$ cat src/rtl/img_pkg.sv
// img_pkg: shared state type and frame geometry defaults for the image downsampling system
package img_pkg;
  typedef enum logic [2:0] {LOAD, START, RUN, RD_REQ, RD_WAIT, SEND, DONE} io_state_t;
  localparam int ADDR_W = 19;
  localparam int DEF_IMG_BYTES = 65536;
  localparam int DEF_RESULT_BASE = 65536;
  localparam int DEF_RESULT_BYTES = 16384;
endpackage

$ cat src/rtl/image_io_ctrl_if.sv
// image_io_ctrl_if: pixel streams, data-memory port and processor handshake of the host controller
interface image_io_ctrl_if #(parameter int ADDR_W = img_pkg::ADDR_W);
  logic              in_valid;
  logic [7:0]        in_data;
  logic              in_ready;
  logic              out_valid;
  logic [7:0]        out_data;
  logic              out_ready;
  logic [ADDR_W-1:0] mem_addr;
  logic              mem_wr_en;
  logic [7:0]        mem_wr_data;
  logic [7:0]        mem_rd_data;
  logic              mem_owner;
  logic              processor_start;
  logic              proc_status;
  logic              frame_done;
  modport master (
    output in_valid, in_data, out_ready, mem_rd_data, proc_status,
    input  in_ready, out_valid, out_data, mem_addr, mem_wr_en, mem_wr_data, mem_owner, processor_start, frame_done
  );
  modport slave (
    input  in_valid, in_data, out_ready, mem_rd_data, proc_status,
    output in_ready, out_valid, out_data, mem_addr, mem_wr_en, mem_wr_data, mem_owner, processor_start, frame_done
  );
endinterface

$ cat src/rtl/image_io_ctrl.sv
// image_io_ctrl: loads an image into data memory, starts the processor and streams the result back
module image_io_ctrl #(
  parameter int ADDR_W = img_pkg::ADDR_W,
  parameter int IMG_BYTES = img_pkg::DEF_IMG_BYTES,
  parameter int RESULT_BASE = img_pkg::DEF_RESULT_BASE,
  parameter int RESULT_BYTES = img_pkg::DEF_RESULT_BYTES
) (
  input logic clk,
  input logic RST,
  image_io_ctrl_if.slave io
);
  import img_pkg::*;
  if (RESULT_BASE + RESULT_BYTES > (1 << ADDR_W)) begin : g_range_chk
    $error("result region does not fit in the data-memory address space");
  end
  io_state_t         state;
  logic [ADDR_W-1:0] load_cnt;
  logic [ADDR_W-1:0] rd_cnt;
  logic              status_q;
  logic [7:0]        out_q;
  logic              load_last;
  logic              rd_last;
  logic              rd_phase;
  assign load_last = load_cnt == ADDR_W'(IMG_BYTES - 1);
  assign rd_last = rd_cnt == ADDR_W'(RESULT_BYTES - 1);
  assign rd_phase = state inside {RD_REQ, RD_WAIT, SEND};
  assign io.in_ready = state == LOAD;
  assign io.mem_wr_en = (state == LOAD) & io.in_valid;
  assign io.mem_wr_data = io.mem_wr_en ? io.in_data : 8'h00;
  assign io.mem_addr = rd_phase ? ADDR_W'(RESULT_BASE) + rd_cnt : load_cnt;
  assign io.mem_owner = state inside {START, RUN};
  assign io.processor_start = state == START;
  assign io.out_valid = state == SEND;
  assign io.out_data = out_q;
  assign io.frame_done = state == DONE;
  // frame sequencing: load, start, wait for a fresh completion edge, then byte-wise readback
  always_ff @(posedge clk) begin
    if (RST) begin
      state <= LOAD;
      load_cnt <= '0;
      rd_cnt <= '0;
      status_q <= 1'b0;
      out_q <= 8'h00;
    end else begin
      status_q <= io.proc_status;
      case (state)
        LOAD: if (io.in_valid) begin
          load_cnt <= load_last ? '0 : load_cnt + 1'b1;
          if (load_last) state <= START;
        end
        START: state <= RUN;
        RUN: if (io.proc_status & ~status_q) state <= RD_REQ;
        RD_REQ: state <= RD_WAIT;
        RD_WAIT: begin
          out_q <= io.mem_rd_data;
          state <= SEND;
        end
        SEND: if (io.out_ready) begin
          rd_cnt <= rd_last ? '0 : rd_cnt + 1'b1;
          state <= rd_last ? DONE : RD_REQ;
        end
        DONE: state <= LOAD;
        default: state <= LOAD;
      endcase
    end
  end
endmodule
$ cat src/flat_wrapper.sv
// flat-port wrapper written by rule: the top's interface ports become plain ports
module image_io_ctrl_flat import img_pkg::*;
#(
  parameter int ADDR_W = img_pkg::ADDR_W,
  parameter int IMG_BYTES = img_pkg::DEF_IMG_BYTES,
  parameter int RESULT_BASE = img_pkg::DEF_RESULT_BASE,
  parameter int RESULT_BYTES = img_pkg::DEF_RESULT_BYTES
)
  (clk, RST, io_in_valid, io_in_data, io_out_ready, io_mem_rd_data, io_proc_status, io_in_ready, io_out_valid, io_out_data, io_mem_addr, io_mem_wr_en, io_mem_wr_data, io_mem_owner, io_processor_start, io_frame_done);
  image_io_ctrl_if #(.ADDR_W(ADDR_W)) io_i ();
  input logic clk;
  input logic RST;
  input wire logic [$bits(io_i.in_valid)-1:0] io_in_valid;
  input wire logic [$bits(io_i.in_data)-1:0] io_in_data;
  input wire logic [$bits(io_i.out_ready)-1:0] io_out_ready;
  input wire logic [$bits(io_i.mem_rd_data)-1:0] io_mem_rd_data;
  input wire logic [$bits(io_i.proc_status)-1:0] io_proc_status;
  output wire logic [$bits(io_i.in_ready)-1:0] io_in_ready;
  output wire logic [$bits(io_i.out_valid)-1:0] io_out_valid;
  output wire logic [$bits(io_i.out_data)-1:0] io_out_data;
  output wire logic [$bits(io_i.mem_addr)-1:0] io_mem_addr;
  output wire logic [$bits(io_i.mem_wr_en)-1:0] io_mem_wr_en;
  output wire logic [$bits(io_i.mem_wr_data)-1:0] io_mem_wr_data;
  output wire logic [$bits(io_i.mem_owner)-1:0] io_mem_owner;
  output wire logic [$bits(io_i.processor_start)-1:0] io_processor_start;
  output wire logic [$bits(io_i.frame_done)-1:0] io_frame_done;
  assign io_i.in_valid = io_in_valid;
  assign io_i.in_data = io_in_data;
  assign io_i.out_ready = io_out_ready;
  assign io_i.mem_rd_data = io_mem_rd_data;
  assign io_i.proc_status = io_proc_status;
  assign io_in_ready = io_i.in_ready;
  assign io_out_valid = io_i.out_valid;
  assign io_out_data = io_i.out_data;
  assign io_mem_addr = io_i.mem_addr;
  assign io_mem_wr_en = io_i.mem_wr_en;
  assign io_mem_wr_data = io_i.mem_wr_data;
  assign io_mem_owner = io_i.mem_owner;
  assign io_processor_start = io_i.processor_start;
  assign io_frame_done = io_i.frame_done;
  image_io_ctrl #(.ADDR_W(ADDR_W), .IMG_BYTES(IMG_BYTES), .RESULT_BASE(RESULT_BASE), .RESULT_BYTES(RESULT_BYTES)) u_core (.clk(clk), .RST(RST), .io(io_i));
endmodule
$ cat config.mk
export PLATFORM = ihp-sg13g2
export DESIGN_NAME = image_io_ctrl_flat
export DESIGN_NICKNAME = d
export VERILOG_FILES = /design/src/rtl/img_pkg.sv /design/src/rtl/image_io_ctrl_if.sv /design/src/rtl/image_io_ctrl.sv /design/src/flat_wrapper.sv
export SDC_FILE = /design/constraint.sdc
export NUM_CORES = 1
export LEC_CHECK = 0
export ABC_AREA = 1
export BUFFER_PORTS_ARGS = -buffer_cell sg13g2_buf_2
export CAP_MARGIN = 0
export CORE_ASPECT_RATIO = 1.1
export CORE_MARGIN = 25
export CORE_UTILIZATION = 32
export CTS_CLUSTER_SIZE = 4
export DETAILED_ROUTE_END_ITERATION = 12
export PLACE_DENSITY = 0.6
export SLEW_MARGIN = 20
export SYNTH_ARGS = -nofsm -noshare
export SYNTH_HDL_FRONTEND = slang
export SYNTH_SLANG_ARGS = --single-unit
$ cat constraint.sdc
create_clock -name clk -period 1.7 [get_ports clk]
set_input_delay 0.34 -clock clk [delete_from_list [all_inputs] [get_ports clk]]
set_output_delay 0.34 -clock clk [all_outputs]
set_load 0.005 [all_outputs]
==> out/qor.yml, run 1 <==
yosys:
  synth_top_area_share_pct: 49.3
  yosys_warnings: 1
  ys_ff_latch: 50
  netlist-cell-type-count: 28
  seq_area_frac_synth_pct: 49.3
  synth.avg_cell_area_um2: 13.9
  syn_area_um2: 4970
  synthTopCellsByArea: "dfrbpq_1 (49%), nor2_1 (8.3%), nand2_1 (7.0%), nor3_1 (6.8%), inv_1 (5.3%)"
  synthCells: 358
  yosysTopAreaCell: "dfrbpq_1"
worst_setup_path:
  crit_path_start_kind: "flip-flop"
  reg2regPathDepth: 10
  arrival_ns: 1.24
  cp-end-kind: "primary output"
  crit_top_cell: "buf_2"
  crit_type: "flip-flop to primary output"
  slowest_delay_ns: 0.22
  path_delay_family: "buffers and inverters"
  crit_chain: "nor2b_1, a22oi_1, nand2_1, buf_2, buf_4, mux2_1, buf_2"
  critPathBufInv: 3
  cp_slowest_cell: "dfrbpq_2"
  path_depth: 7
  cp.required_ns: 1.36
  path_max_fanout: 8
run:
  cap_violations: 0
global_route:
  antenna_found_initial: 0
  grt_util_all_layers_pct: 4.68
  grt_pass1_wl_um: 16100
  overflow: 0
  first_global_vias: 2542
  grt_max_degree: 9
sta:
  fin_ws_ns: 0.118
  hold_viol: 0
  fin_crit_ns: 1.58
  tns_ns: 0
  drv_fanout: 0
  worstMarginPinSlew_ns: 0.256
  skew_ns: 0.00754
  final_max_slew_viol_count: 0
  setup_viol: 0
  fin_crit_sh_pct: 93.0
  max_freq_ghz: 0.632
  rsz0062_at_grt: "false"
  slew_headroom_pct: 89.8
  hold_slack_ns: 0.265
power:
  netSwitchingPower_mw: 0.315
  p_leak_nw: 577
  combinationalPowerShare_pct: 3.7
  power_frac_seq_pct: 74.3
  p_total_mw: 2.14
  clkPwrFrac_pct: 22.1
  powerDensity_nw_per_um2: 352
  max-vdd-ir-drop_mv: 4.68
  intPower_mw: 1.83
  p_sw_share_pct: 14.7
route:
  first_pass_iters: 6
  via_count: 2470
  post_drt_wl_per_cell_um: 20.7
  drcViolationCount: 0
  via_per_inst: 5.05
  drtAntennaViolNets: 0
  routed_wl_um: 10100
  drtIter0Drc: 167
floorplanning:
  core_region_area_um2: 15200
  dieArea_um2: 30500
  nWellTaps: 0
  start_util_pct: 32.7
  row_count: 34
  fp.dieW_um: 169
  chipHeight_um: 181
  num_io_pins: 62
final_layout:
  most-common-layout-cells: "buf_2 (65), nor2_1 (57), inv_1 (54)"
  drive_above_1_share_pct: 19.8
  syn_to_final_growth_pct: 22.6
  final_util_pct: 40.1
  nets: 506
  n_antenna_cell: 0
  fillCellCount: 1030
  layout_commonest_cell: "buf_2"
placed_design:
  io_buffers: 61
  pre_cts_slack_ns: 0.215
  dpl.hpwl_um: 8340
  gp_congestion: 0.491
cts:
  clk_latency_ns: 0.24
  cts_hold_buf: 0
  cts_tree: "built"
  htree_levels: 3
  cts_sinks: 50
  cts-root-buf: "buf_4"
  clockBufferDepth: 2
  clk_pin_slew_ns: 0.05
  cts_made_buffers: 9
min_path:
  hold_path_depth: 3
  hp-class: "input pin to flip-flop"
run_status:
  status: "completed"
cell families after synthesis:
family,count (synthesis),synth area share [%]
multiplexers,1,0.365
flip-flops,50,49.3
AO/OA/AOI/OAI,52,9.64
buffers and inverters,62,7.82
XOR/XNOR,1,0.292
AND/OR/NAND/NOR,191,32.4
other,1,0.146
sequential cells by signal, summed over array words and instances (netlist names):
| signal | count |
|---|---|
| u_core.load_cnt | 19 |
| u_core.rd_cnt | 19 |
| u_core.io.out_data | 8 |
| u_core.state | 3 |
| u_core.status_q | 1 |
synthesized netlist by cell type, drive strengths merged:
cell,number
and2,1
buf,13
nor3,41
nor2b,15
nand2,53
a22oi,1
a21oi,28
nand4,3
dfrbpq,50
nand2b,4
tiehi,1
and3,1
nor4,2
o21ai,23
nor2,61
inv,49
nand3,10
xor2,1
mux2,1
worst paths after layout:
path	start	slack [ns]	end
setup / recovery	u_core.state[0]	0.12	io_mem_addr[3]
setup reg to reg	u_core.load_cnt[0]	0.28	u_core.load_cnt[18]
hold / removal	io_proc_status	0.26	u_core.status_q
hold reg to reg	u_core.io.out_data[2]	0.29	u_core.io.out_data[2]
tightest hold or removal path, delay by kind of cell:
kind / cells / cell delay [ns]
buffers and inverters: 2 / 0.10
and+or+nand+nor: 1 / 0.03
cell type report:
class                           instances  area, µm²  area share (%)
Clock buffer                            9        131            2.14
Clock inverter                          6       32.7           0.536
Inverter                               49        269            4.41
Multi-Input combinational cell        245       2120            34.9
Sequential cell                        50       2450            40.3
Tie cell                               50        363            5.96
Timing Repair Buffer                   80        720            11.8
per-stage QoR:
stage | area, µm² | cells
after floorplan | 5320 | 407
after global placement | 5890 | 474
after detailed placement | 5890 | 474
after CTS | 6060 | 489
after global routing | 6090 | 489
final | 6090 | 489
per-layer routing:
| layer | up-vias | global-route usage [%] | wire length [µm] |
|---|---|---|---|
| Metal5 | - | 0 | 0 |
| Metal1 | 1395 | - | - |
| Metal2 | 1055 | 13.1 | 6260 |
| Metal4 | 0 | 0 | 132 |
| Metal3 | 20 | 6.36 | 3730 |
power groups by stage:
stage / combinational [mW] / sequential [mW] / clock, mW
after floorplan: 0.0412 / 1.61 / 0
after CTS: 0.0774 / 1.59 / 0.501
after global routing: 0.0884 / 1.59 / 0.555
after global placement: 0.0761 / 1.61 / 0
after detailed placement: 0.0771 / 1.61 / 0
final: 0.0782 / 1.59 / 0.473
what timing repair did:
action | CTS | global route
setup buffers | 0 | 0
setup endpoints to repair | 2 | 26
gates cloned | 0 | 0
gates resized for setup | 1 | 11
Power figures use the tool's default switching activity.
==> inputs of run 2 (changes only) <==
--- a/config.mk
+++ b/config.mk
@@ -10,10 +10,11 @@
 export CAP_MARGIN = 0
 export CORE_ASPECT_RATIO = 1.1
 export CORE_MARGIN = 25
-export CORE_UTILIZATION = 32
+export CORE_UTILIZATION = 55
 export CTS_CLUSTER_SIZE = 4
 export DETAILED_ROUTE_END_ITERATION = 12
-export PLACE_DENSITY = 0.6
+export GPL_TIMING_DRIVEN = 0
+export PLACE_DENSITY = 0.9
 export SLEW_MARGIN = 20
 export SYNTH_ARGS = -nofsm -noshare
 export SYNTH_HDL_FRONTEND = slang
==> run 2 against run 1 <==
  * Clock skew hardly changed
  * Via count is 8.9% higher
  * Sequential power hardly changed
  * Hold slack hardly changed
  * Routed wire length is 7.8% higher
  * Non-clock buffer count is 13 higher
  * Total power hardly changed
  * Global-route usage is 2.4 points higher
  * Sequential share of layout area is 1.1 points lower
  * Clock power is 0.8% lower
  * Critical path depth is 2 higher
  * Design area is 2.9% higher
==> out/qor.yml, run 2 (synthesized netlist as in run 1, its figures left out) <==
route:
  post_drt_wl_per_cell_um: 21.7
  drtAntennaViolNets: 0
  via_count: 2690
  via_per_inst: 5.36
  drcViolationCount: 0
  routed_wl_um: 10900
  wl_metal4_um: 641
  first_pass_iters: 4
  metal3RoutedLength_um: 4210
  wl_metal2_um: 6060
  drtIter0Drc: 211
worst_setup_path:
  cp-end-kind: "primary output"
  cp.required_ns: 1.36
  rr_startpoint: "u_core.state[0]"
  path_max_fanout: 8
  crit_start: "u_core.state[0]"
  crit_type: "flip-flop to primary output"
  crit_path_start_kind: "flip-flop"
  r2r_slack_ns: 0.11
  arrival_ns: 1.33
  reg2regPathDepth: 12
  reg2reg_to: "u_core.rd_cnt[10]"
sta:
  slew_headroom_pct: 90.6
  fin_crit_ns: 1.67
  worstMarginPinSlew_ns: 0.237
  final_max_slew_viol_count: 0
  max_freq_ghz: 0.600
  setup_viol: 0
  skew_ns: 0.00769
  drv_fanout: 0
  tns_ns: 0
  hold_viol: 0
  fin_crit_sh_pct: 98.0
cts:
  cts_tree: "built"
  cts-root-buf: "buf_4"
  htree_levels: 3
  clockBufferDepth: 2
  clk_latency_ns: 0.23
  cts_hold_buf: 0
  cts_made_buffers: 9
  cts_sinks: 50
  clk_pin_slew_ns: 0.05
placed_design:
  postPlaceCellArea_um2: 5940
  io_buffers: 60
  dpl.hpwl_um: 8700
  gp_congestion: 0.533
global_route:
  first_global_vias: 2614
  overflow: 0
  antenna_found_initial: 0
  grt_util_all_layers_pct: 7.13
  grt_max_degree: 9
  grt_pass1_wl_um: 16800
power:
  p_leak_nw: 173
  powerDensity_nw_per_um2: 342
  max-vdd-ir-drop_mv: 4.63
final_layout:
  syn_to_final_growth_pct: 26.2
  n_antenna_cell: 0
  seq_area_um2: 2450
  drive_above_1_share_pct: 20.3
  multi_input_area_um2: 2130
  fillCellCount: 396
  most-common-layout-cells: "buf_2 (63), nor2_1 (57), inv_1 (53)"
  nets: 519
  layout_commonest_cell: "buf_2"
  finalInstanceArea_um2: 6270
min_path:
  min_from: "io_proc_status"
  hold_path_depth: 3
  hp-class: "input pin to flip-flop"
  min_to: "u_core.status_q"
run_status:
  status: "completed"
floorplanning:
  dieArea_um2: 21000
  num_io_pins: 62
  row_count: 25
  start_util_pct: 58.6
  core_region_area_um2: 8480
  nWellTaps: 0
  fp.dieW_um: 141
  chipHeight_um: 150
run:
  cap_violations: 0
==> run 2: cell count changes in the layout (fill, tap and decap cells not counted) <==
| cell | before | now |
|---|---|---|
| inv_2 | 1 | 2 |
| nand2_1 | 48 | 47 |
| inv_1 | 54 | 53 |
| buf_1 | 12 | 22 |
| buf_8 | 0 | 5 |
| buf_2 | 65 | 63 |
| nand2_2 | 5 | 6 |
==> run 2: how the worst max path moves through the flow <==
stage,endpoint,slack [ns]
final,io_mem_addr[12],0.03
after global routing,io_mem_addr[12],-0.04
after CTS,io_mem_addr[12],0.004
after detailed placement,io_mem_addr[17],-0.12
after global placement,io_mem_addr[17],0.09
after floorplan,io_mem_addr[16],0.42
==> run 2: critical path, stage by stage (launching register included) <==
cell and delay, ns:
dfrbpq_2 0.21, buf_1 0.09, nand3_1 0.14, nand2_2 0.10, buf_8 0.10, buf_2 0.10
buf_4 0.13, nand2_1 0.06, o21ai_1 0.06, buf_2 0.11
==> run 2: metal layers <==
| layer | vias up | GRT usage [%] | share of wire, % |
|---|---|---|---|
| Metal1 | 1423 | - | - |
| Metal2 | 1164 | 19.6 | 56 |
| Metal3 | 103 | 10.0 | 39 |
| Metal4 | 0 | 0.157 | 5.9 |
| Metal5 | - | 0 | 0 |
==> run 2: cell type report <==
class                           count  share of cell area [%]
Buffer                             12                    2.20
Clock buffer                        9                    2.08
Clock inverter                      6                   0.521
Inverter                           49                    4.31
Multi-Input combinational cell    245                    33.9
Sequential cell                    50                    39.1
Tie cell                           50                    5.79
Timing Repair Buffer               81                    12.0
==> run 2: timing repair <==
action                                 in CTS  in global routing
setup buffers                               3                  8
gates resized for setup                     9                 12
endpoints found under the hold margin       0                  0
pin swaps                                   3                  5
setup endpoints to repair                  18                 14
==> run 2: through the flow <==
stage	hold slack (ns)	util [%]	setup slack, ns	instances	power, mW
after floorplan	0.273	-	0.420	407	1.65
after global placement	0.274	69.2	0.0937	467	1.69
after detailed placement	0.279	70.0	-0.122	477	1.69
after CTS	0.254	72.5	0.00378	494	2.15
after global routing	0.261	73.9	-0.0448	502	2.21
final	0.265	73.9	0.0341	502	2.14
==> run 2: report_power, final <==
group / switching (mW) / internal, mW
clock: 0.263 / 0.206
sequential: 0.00181 / 1.59
combinational: 0.0489 / 0.0332
==> inputs of run 3 (changes only) <==
==> constraint.sdc (replaced) <==
create_clock -name clk -period 1.7 [get_ports clk]
set_input_delay 0.51 -clock clk [delete_from_list [all_inputs] [get_ports clk]]
set_output_delay 0.51 -clock clk [all_outputs]
set_load 0.005 [all_outputs]
==> run 3 against run 2 <==
  * The run now ends with setup timing unresolved
  * Highest routed layer is now Metal5
  * Maximum frequency decreased by 10%
  * Routed wire length increased by 21%
  * First-iteration DRC count increased by 51%
  * Register-to-register slack got worse by 0.17 ns
  * Sequential cell count unchanged
==> out/qor.yml, run 3 (synthesized netlist as in run 1, its figures left out) <==
route:
  drcViolationCount: 0
  first_pass_iters: 4
  via_per_inst: 5.68
  drtIter0Drc: 319
  routed_wl_um: 13200
  drtAntennaViolNets: 0
  via_count: 3020
  post_drt_wl_per_cell_um: 24.9
worst_setup_path:
  rr_startpoint: "u_core.state[0]"
  crit_start: "u_core.state[0]"
  crit_chain: "nor2b_2, a22oi_1, buf_1, nand2_2, buf_8, buf_8, buf_16, o21ai_1, buf_2"
  slowest_delay_ns: 0.22
  crit_type: "flip-flop to primary output"
  crit_top_cell: "buf_8"
  r2r_slack_ns: -0.06
  cp-end-kind: "primary output"
  path_max_fanout: 8
  cp.required_ns: 1.19
  cp_slowest_cell: "dfrbpq_2"
  arrival_ns: 1.35
  crit_path_start_kind: "flip-flop"
floorplanning:
  core_region_area_um2: 8480
  nWellTaps: 0
  num_io_pins: 62
  fp.dieW_um: 141
  chipHeight_um: 150
  dieArea_um2: 21000
  row_count: 25
  start_util_pct: 58.6
power:
  combinationalPowerShare_pct: 4.5
  powerDensity_nw_per_um2: 322
  power_frac_seq_pct: 73.1
  p_sw_share_pct: 15.5
  intPower_mw: 1.84
  clkPwrFrac_pct: 22.4
  p_total_mw: 2.17
  max-vdd-ir-drop_mv: 3.14
  p_leak_nw: 156
  netSwitchingPower_mw: 0.338
global_route:
  overflow: 0
  grt_max_degree: 9
  first_global_vias: 2845
  grt_pass1_wl_um: 19200
  grt_util_all_layers_pct: 8.20
  antenna_found_initial: 0
placed_design:
  postPlaceCellArea_um2: 5940
  dpl.cell_count: 477
  dpl.hpwl_um: 8700
  gp_congestion: 0.533
  io_buffers: 60
final_layout:
  most-common-layout-cells: "buf_2 (66), inv_1 (54), nor2_1 (54)"
  final_util_pct: 79.7
  syn_to_final_growth_pct: 36.1
  finalInstanceArea_um2: 6760
  n_antenna_cell: 0
  fillCellCount: 339
  layout_commonest_cell: "buf_2"
  nets: 549
  drive_above_1_share_pct: 24.1
  stdcell_count: 532
sta:
  fin_ws_ns: -0.157
  setup_viol: 20
  worstMarginPinSlew_ns: 0.321
  hold_viol: 0
  slew_headroom_pct: 87.2
  fin_crit_sh_pct: 109
  final_max_slew_viol_count: 0
  max_freq_ghz: 0.538
  skew_ns: 0.00825
  hold_slack_ns: 0.292
  rsz0062_at_grt: "true"
  fin_crit_ns: 1.86
  drv_fanout: 0
cts:
  clockBufferDepth: 2
  cts-root-buf: "buf_4"
  clk_latency_ns: 0.23
  cts_made_buffers: 9
  cts_sinks: 50
  clk_pin_slew_ns: 0.05
  htree_levels: 3
  cts_tree: "built"
run_status:
  violations: "setup timing"
  status: "complete, but fails checks"
run:
  cap_violations: 0
min_path:
  hp-class: "flip-flop to flip-flop"
  min_from: "u_core.io.out_data[4]"
[run 3: cell count changes in the layout (fill, tap and decap cells not counted), moves of 3 or more]
cell / change
nor2_2: +3
buf_8: +3
nor2b_1: -8
buf_1: +22
buf_16: +4
nand2_1: -3
a21oi_2: +3
buf_2: +3
nand2_2: +3
nor2_1: -3
a21oi_1: -3
nor2b_2: +8
[run 3: worst paths after layout]
check	depth (start not counted)	to
worst max-delay path	9	io_mem_addr[7]
worst min-delay path	2	u_core.io.out_data[4]
worst max register to register	20	u_core.state[2]
worst min register to register	2	u_core.io.out_data[4]
[run 3: metal layers]
metal | global-route usage, % | wire length, µm | vias up
Metal1 | - | - | 1484
Metal2 | 23.2 | 7420 | 1375
Metal3 | 10.9 | 4860 | 155
Metal4 | 0.313 | 902 | 6
Metal5 | 0 | 36 | -
[run 3: cell type report]
type	instances	area, µm²	share of cell area, %
Multi-Input combinational cell	245	2210	32.7
Clock inverter	6	32.7	0.483
Tie cell	50	363	5.37
Clock buffer	9	131	1.93
Timing Repair Buffer	111	1100	16.3
Sequential cell	50	2450	36.3
Inverter	49	272	4.02
Buffer	12	200	2.95
[run 3: critical path, delay by kind of cell, from the launching register on]
| family | cells | cell delay [ns] |
|---|---|---|
| compound gates | 2 | 0.21 |
| flops | 1 | 0.22 |
| buf+inv | 5 | 0.50 |
| simple gates | 2 | 0.18 |
[run 3: repair_timing]
item,CTS,global route
endpoints found under the hold margin,0,0
pin swaps,9,11
hold buffers,0,0
endpoints found under the setup margin,27,38
setup buffers,31,14
resized for setup,25,34
[run 3: power by group through the flow]
stage,combinational [mW],sequential [mW],clock (mW)
3_3_place_gp,0.0738,1.61,0
3_5_place_dp,0.0792,1.61,0
5_1_grt,0.106,1.59,0.538
4_1_cts,0.0804,1.59,0.481
6_report,0.0968,1.59,0.487
2_1_floorplan,0.0412,1.61,0
[run 3: through the flow]
step	setup slack, ns	setup TNS [ns]
after floorplan	0.250	0
after global placement	-0.0763	-0.741
after detailed placement	-0.292	-3.70
after CTS	-0.0475	-0.335
after global routing	-0.249	-4.23
final	-0.157	-1.91
